==> config.mk <==
export PLATFORM = ihp-sg13g2
export DESIGN_NAME = if_rf_reg
export DESIGN_NICKNAME = d
export VERILOG_FILES = /design/src/rtl/if_rf_reg.sv
export SDC_FILE = /design/constraint.sdc
export NUM_CORES = 1
export LEC_CHECK = 0
export BUFFER_PORTS_ARGS = -buffer_cell sg13g2_buf_2
export CAP_MARGIN = 0
export CORE_MARGIN = 20
export CORE_UTILIZATION = 50
export DETAILED_ROUTE_END_ITERATION = 8
export HOLD_SLACK_MARGIN = 0.06
export PLACE_DENSITY = 0.94
export SETUP_SLACK_MARGIN = 0.1
export SYNTH_ARGS = -nofsm -noshare
export SYNTH_HDL_FRONTEND = slang
export SYNTH_SLANG_ARGS = --single-unit
==> constraint.sdc <==
create_clock -name clk -period 1 [get_ports clk]
set_input_delay 0.15 -clock clk [delete_from_list [all_inputs] [get_ports clk]]
set_output_delay 0.15 -clock clk [all_outputs]
set_load 0.005 [all_outputs]
==> src/rtl/if_rf_reg.sv <==
// IF->RF pipeline register with flush, downstream stall and load-use bubble insertion.
// Optional macro HAZARD_DETECT_EN enables load-use hazard detection and the bubble counter.
module if_rf_reg #(
  parameter int BCNT_W = 16
) (
  input  logic         clk,
  input  logic         reset,
  input  logic         validIn,
  input  logic [12:0]  ctrlIn,
  input  logic [4:0]   RnIn,
  input  logic [4:0]   RmIn,
  input  logic [4:0]   RdIn,
  input  logic [90:0]  fieldsIn,
  input  logic [63:0]  PCIn,
  input  logic         flush,
  input  logic         stallDown,
  output logic         validOut,
  output logic [12:0]  ctrlOut,
  output logic [4:0]   RnOut,
  output logic [4:0]   RmOut,
  output logic [4:0]   RdOut,
  output logic [90:0]  fieldsOut,
  output logic [63:0]  PCOut,
  output logic         holdIF,
  output logic [15:0]  bubbleCount
);

  localparam int         CTRL_REG2LOC  = 12;
  localparam int         CTRL_REGWRITE = 11;
  localparam int         CTRL_LOAD     = 2;
  localparam logic [4:0] XZR           = 5'd31;

  logic              r_vld_p1;
  logic [12:0]       r_ctrl_p1;
  logic [4:0]        r_rn_p1;
  logic [4:0]        r_rm_p1;
  logic [4:0]        r_rd_p1;
  logic [90:0]       r_fields_p1;
  logic [63:0]       r_pc_p1;
  logic [BCNT_W-1:0] r_bcnt;
  logic              w_haz;
  logic [15:0]       w_bcnt_ext;

  function automatic logic [BCNT_W-1:0] sat_inc(input logic [BCNT_W-1:0] x);
    return (&x) ? x : x + 1'b1;
  endfunction

`ifdef HAZARD_DETECT_EN
  logic [4:0] w_src2;
  assign w_src2 = ctrlIn[CTRL_REG2LOC] ? RmIn : RdIn;
  // The RF instruction is a load writing a real register that the IF instruction reads.
  assign w_haz  = validIn & r_vld_p1 & r_ctrl_p1[CTRL_LOAD] & r_ctrl_p1[CTRL_REGWRITE]
                & (r_rd_p1 != XZR) & ((RnIn == r_rd_p1) | (w_src2 == r_rd_p1));
`else
  assign w_haz  = 1'b0;
`endif

  assign holdIF = ~reset & (stallDown | (w_haz & ~flush));

  // Stage p1: RF-stage copy of the IF instruction
  always_ff @(posedge clk) begin
    if (reset) begin
      r_vld_p1    <= 1'b0;
      r_ctrl_p1   <= '0;
      r_rn_p1     <= '0;
      r_rm_p1     <= '0;
      r_rd_p1     <= '0;
      r_fields_p1 <= '0;
      r_pc_p1     <= '0;
      r_bcnt      <= '0;
    end else if (flush) begin
      r_vld_p1  <= 1'b0;
      r_ctrl_p1 <= '0;
    end else if (stallDown) begin
      r_vld_p1  <= r_vld_p1;
    end else if (w_haz) begin
      // Bubble: the IF instruction stays frozen upstream and loads next edge.
      r_vld_p1  <= 1'b0;
      r_ctrl_p1 <= '0;
      r_bcnt    <= sat_inc(r_bcnt);
    end else begin
      r_vld_p1    <= validIn;
      r_ctrl_p1   <= validIn ? ctrlIn : '0;
      r_rn_p1     <= RnIn;
      r_rm_p1     <= RmIn;
      r_rd_p1     <= RdIn;
      r_fields_p1 <= fieldsIn;
      r_pc_p1     <= PCIn;
    end
  end

  always_comb begin
    w_bcnt_ext               = '0;
    w_bcnt_ext[BCNT_W-1:0]   = r_bcnt;
  end

  assign validOut    = r_vld_p1;
  assign ctrlOut     = r_ctrl_p1;
  assign RnOut       = r_rn_p1;
  assign RmOut       = r_rm_p1;
  assign RdOut       = r_rd_p1;
  assign fieldsOut   = r_fields_p1;
  assign PCOut       = r_pc_p1;
  assign bubbleCount = w_bcnt_ext;

endmodule

==> results_dict.tcl <==
set metrics [dict create \
    synth.largest_area_cell "dfrbpq_1" \
    cts_num_sinks 184 \
    clk_latency_ns 0.37 \
    place.detailed.hpwl_mm 33.5 \
    grt_max_degree 17 \
    start_util 0.520 \
    drt-vias-per-instance 6.14 \
    critical_path.startpoint_type "primary input" \
    ant_nets 0 \
    avgRoutedWirePerCell_um 38.3 \
    ctsRootBufferMaster "buf_8" \
    final_layout_size_suffix_gt1_frac 0.422 \
    worst_vdd_ir_uv 14900 \
    ys_warn_count 1 \
    register_area_um2 9030 \
    crit_type "primary input to primary output" \
    postSynthRegisterBits 184 \
    total_track_usage 0.170 \
    leading_cell_type_in_the_layout_fill_and_taps_excluded "buf_2" \
    setup_slack_ns 0.137 \
    drc 0 \
    min_period_ns 0.863 \
    num-fill-cells 896 \
    total_leakage_power_nw 597 \
    fmaxAchievable_ghz 1.16 \
    grt_antenna_before_repair 0 \
    grt_setup_unrepaired "false" \
    powerDensity_nw_per_um2 801 \
    number_of_buffers_created_by_cts 49 \
    nWellTaps 0 \
    first_global_vias 9643 \
    hold_path_class "primary input to flip-flop" \
    synthToLayoutAreaGrowth_pct 60.3 \
    timing_hold_violations_final 0 \
    grt_pass1_wl_mm 86.6 \
    finalCritPeriodShare 0.863 \
    final-setup-viol-count 0 \
    number_of_max_cap_violations 0 \
    gr-total-overflow 0 \
    multiInputGateArea_um2 5220 \
    cp_data_arrival_time_ns 0.71 \
    crit_required_ns 0.85 \
    pre_cts_slack_ns -0.243 \
    first_iter_violations 999 \
    first_pass_iters 5 \
    route.final.wire_length_mm 63.3 \
    io_buffers 372 \
    placement_rows 45 \
    num_io_pins 389 \
    fin_worst_skew_ns 0 \
    avgSynthCellArea_um2 19.3 \
    final-max-slew-violation-count 0 \
    synth_top_cells_by_area "dfrbpq_1, nand2_1, a21oi_2, nand2_2, a21oi_1" \
    yosysSeqAreaShare 0.579 \
    post_cts.repair.setup_buffers 0 \
    detailroute.via_count 10100 \
    htree_levels 5 \
    worst_hold_slack_ns 0.104 \
    cts_max_path_buffers 3 \
    syn-instance-count 807 \
    die_h_um 216 \
    synth.top_cell.area_share 0.579 \
    status "finished with violations" \
    fanout_violations 1 \
    layout.cells.most_common_list "buf_2, nand2_1, tiehi, dlygate4sd3_1, dfrbpq_1" \
    worst_slew_pin_slew_ns 0.274 \
    slew_headroom 0.891 \
    dieArea_um2 46900 \
    core_area_um2 30000 \
    die_width_um 216 \
    crit_path_max_fanout 8 \
    total_power_mw 20.0 \
    ys_types 18 \
    design.final.nets 1833 \
    clock_tree_from_tritoncts "done" \
    clk_transition_reported_paths_ns 0.03 \
    antenna_fix_cells 0 \
    routabilityCongestion 0.647 \
    critical_path.endpoint_type "primary output" \
    violations "fanout limit" \
    syn_area_um2 15600 \
]
[through the flow]
step	setup TNS, ns	cells	area (um^2)	util
3_5_place_dp	-4.17	1411	20400	0.681
5_1_grt	0	1651	25000	0.833
3_3_place_gp	-0.213	1409	20400	0.680
4_1_cts	0	1651	24900	0.832
6_report	0	1651	25000	0.833
2_1_floorplan	0	1005	17000	-
[area by class of cell]
type                    instances  area share
flip-flops and latches        184       0.362
repair buffers                667       0.309
multi-input cells             543       0.209
clock buffers                  49      0.0603
tie cells                     200      0.0582
clock inverters                 8     0.00174
[cell families after synthesis]
kind of cell | Yosys count | synth area share
simple gates | 359 | 0.192
other cells | 2 | 0.000932
flops | 184 | 0.579
compound gates | 184 | 0.144
buf+inv | 78 | 0.0848
[cells in the mapped netlist]
master and number:
a21oi_1 71, a21oi_2 100, a22oi_1 13, buf_1 35, buf_16 12, buf_2 10
buf_4 7, buf_8 14, dfrbpq_1 184, nand2_1 240, nand2_2 100, nor2_1 14
nor2_2 1, nor2b_1 1, nor2b_2 1, or2_1 2, tiehi 1, tielo 1
[critical path, cell delays in order]
cell     delay (ns)
buf_2          0.07
buf_1          0.08
buf_1          0.17
nor2b_1        0.14
buf_2          0.10
[layer usage]
| layer | vias to the layer above | global-route usage | wire, um |
|---|---|---|---|
| Metal4 | 25 | 0.0462 | 8690 |
| Metal5 | - | 0 | 174 |
| Metal2 | 4903 | 0.450 | 31100 |
| Metal1 | 4238 | - | - |
| Metal3 | 976 | 0.216 | 23300 |
[path summary, 6_finish.rpt]
| path | start | to | slack (ns) | depth (start not counted) |
|---|---|---|---|---|
| max reg2reg | PCOut[24] | PCOut[24] | 0.33 | 2 |
| max | stallDown | holdIF | 0.14 | 5 |
| min reg2reg | fieldsOut[57] | fieldsOut[57] | 0.30 | 2 |
| min | validIn | ctrlOut[10] | 0.10 | 4 |
[registers in the layout (all words and copies together) (netlist names)]
signal	cells
PCOut	64
RdOut	5
RmOut	5
RnOut	5
ctrlOut	13
fieldsOut	91
validOut	1
[where the power goes]
part	switching, mW	internal (mW)	total, mW
Sequential	0.162	10.3	10.5
Combinational	1.01	1.03	2.04
Clock	2.66	4.78	7.44
Total	3.83	16.2	20.0
[timing repair]
action | 4_1_cts | 5_1_grt
resized for setup | 0 | 12
endpoints found under the setup margin | 0 | 20
hold buffers | 183 | 0
hold endpoints to repair | 183 | 0
(Power assumes the default switching activity.)
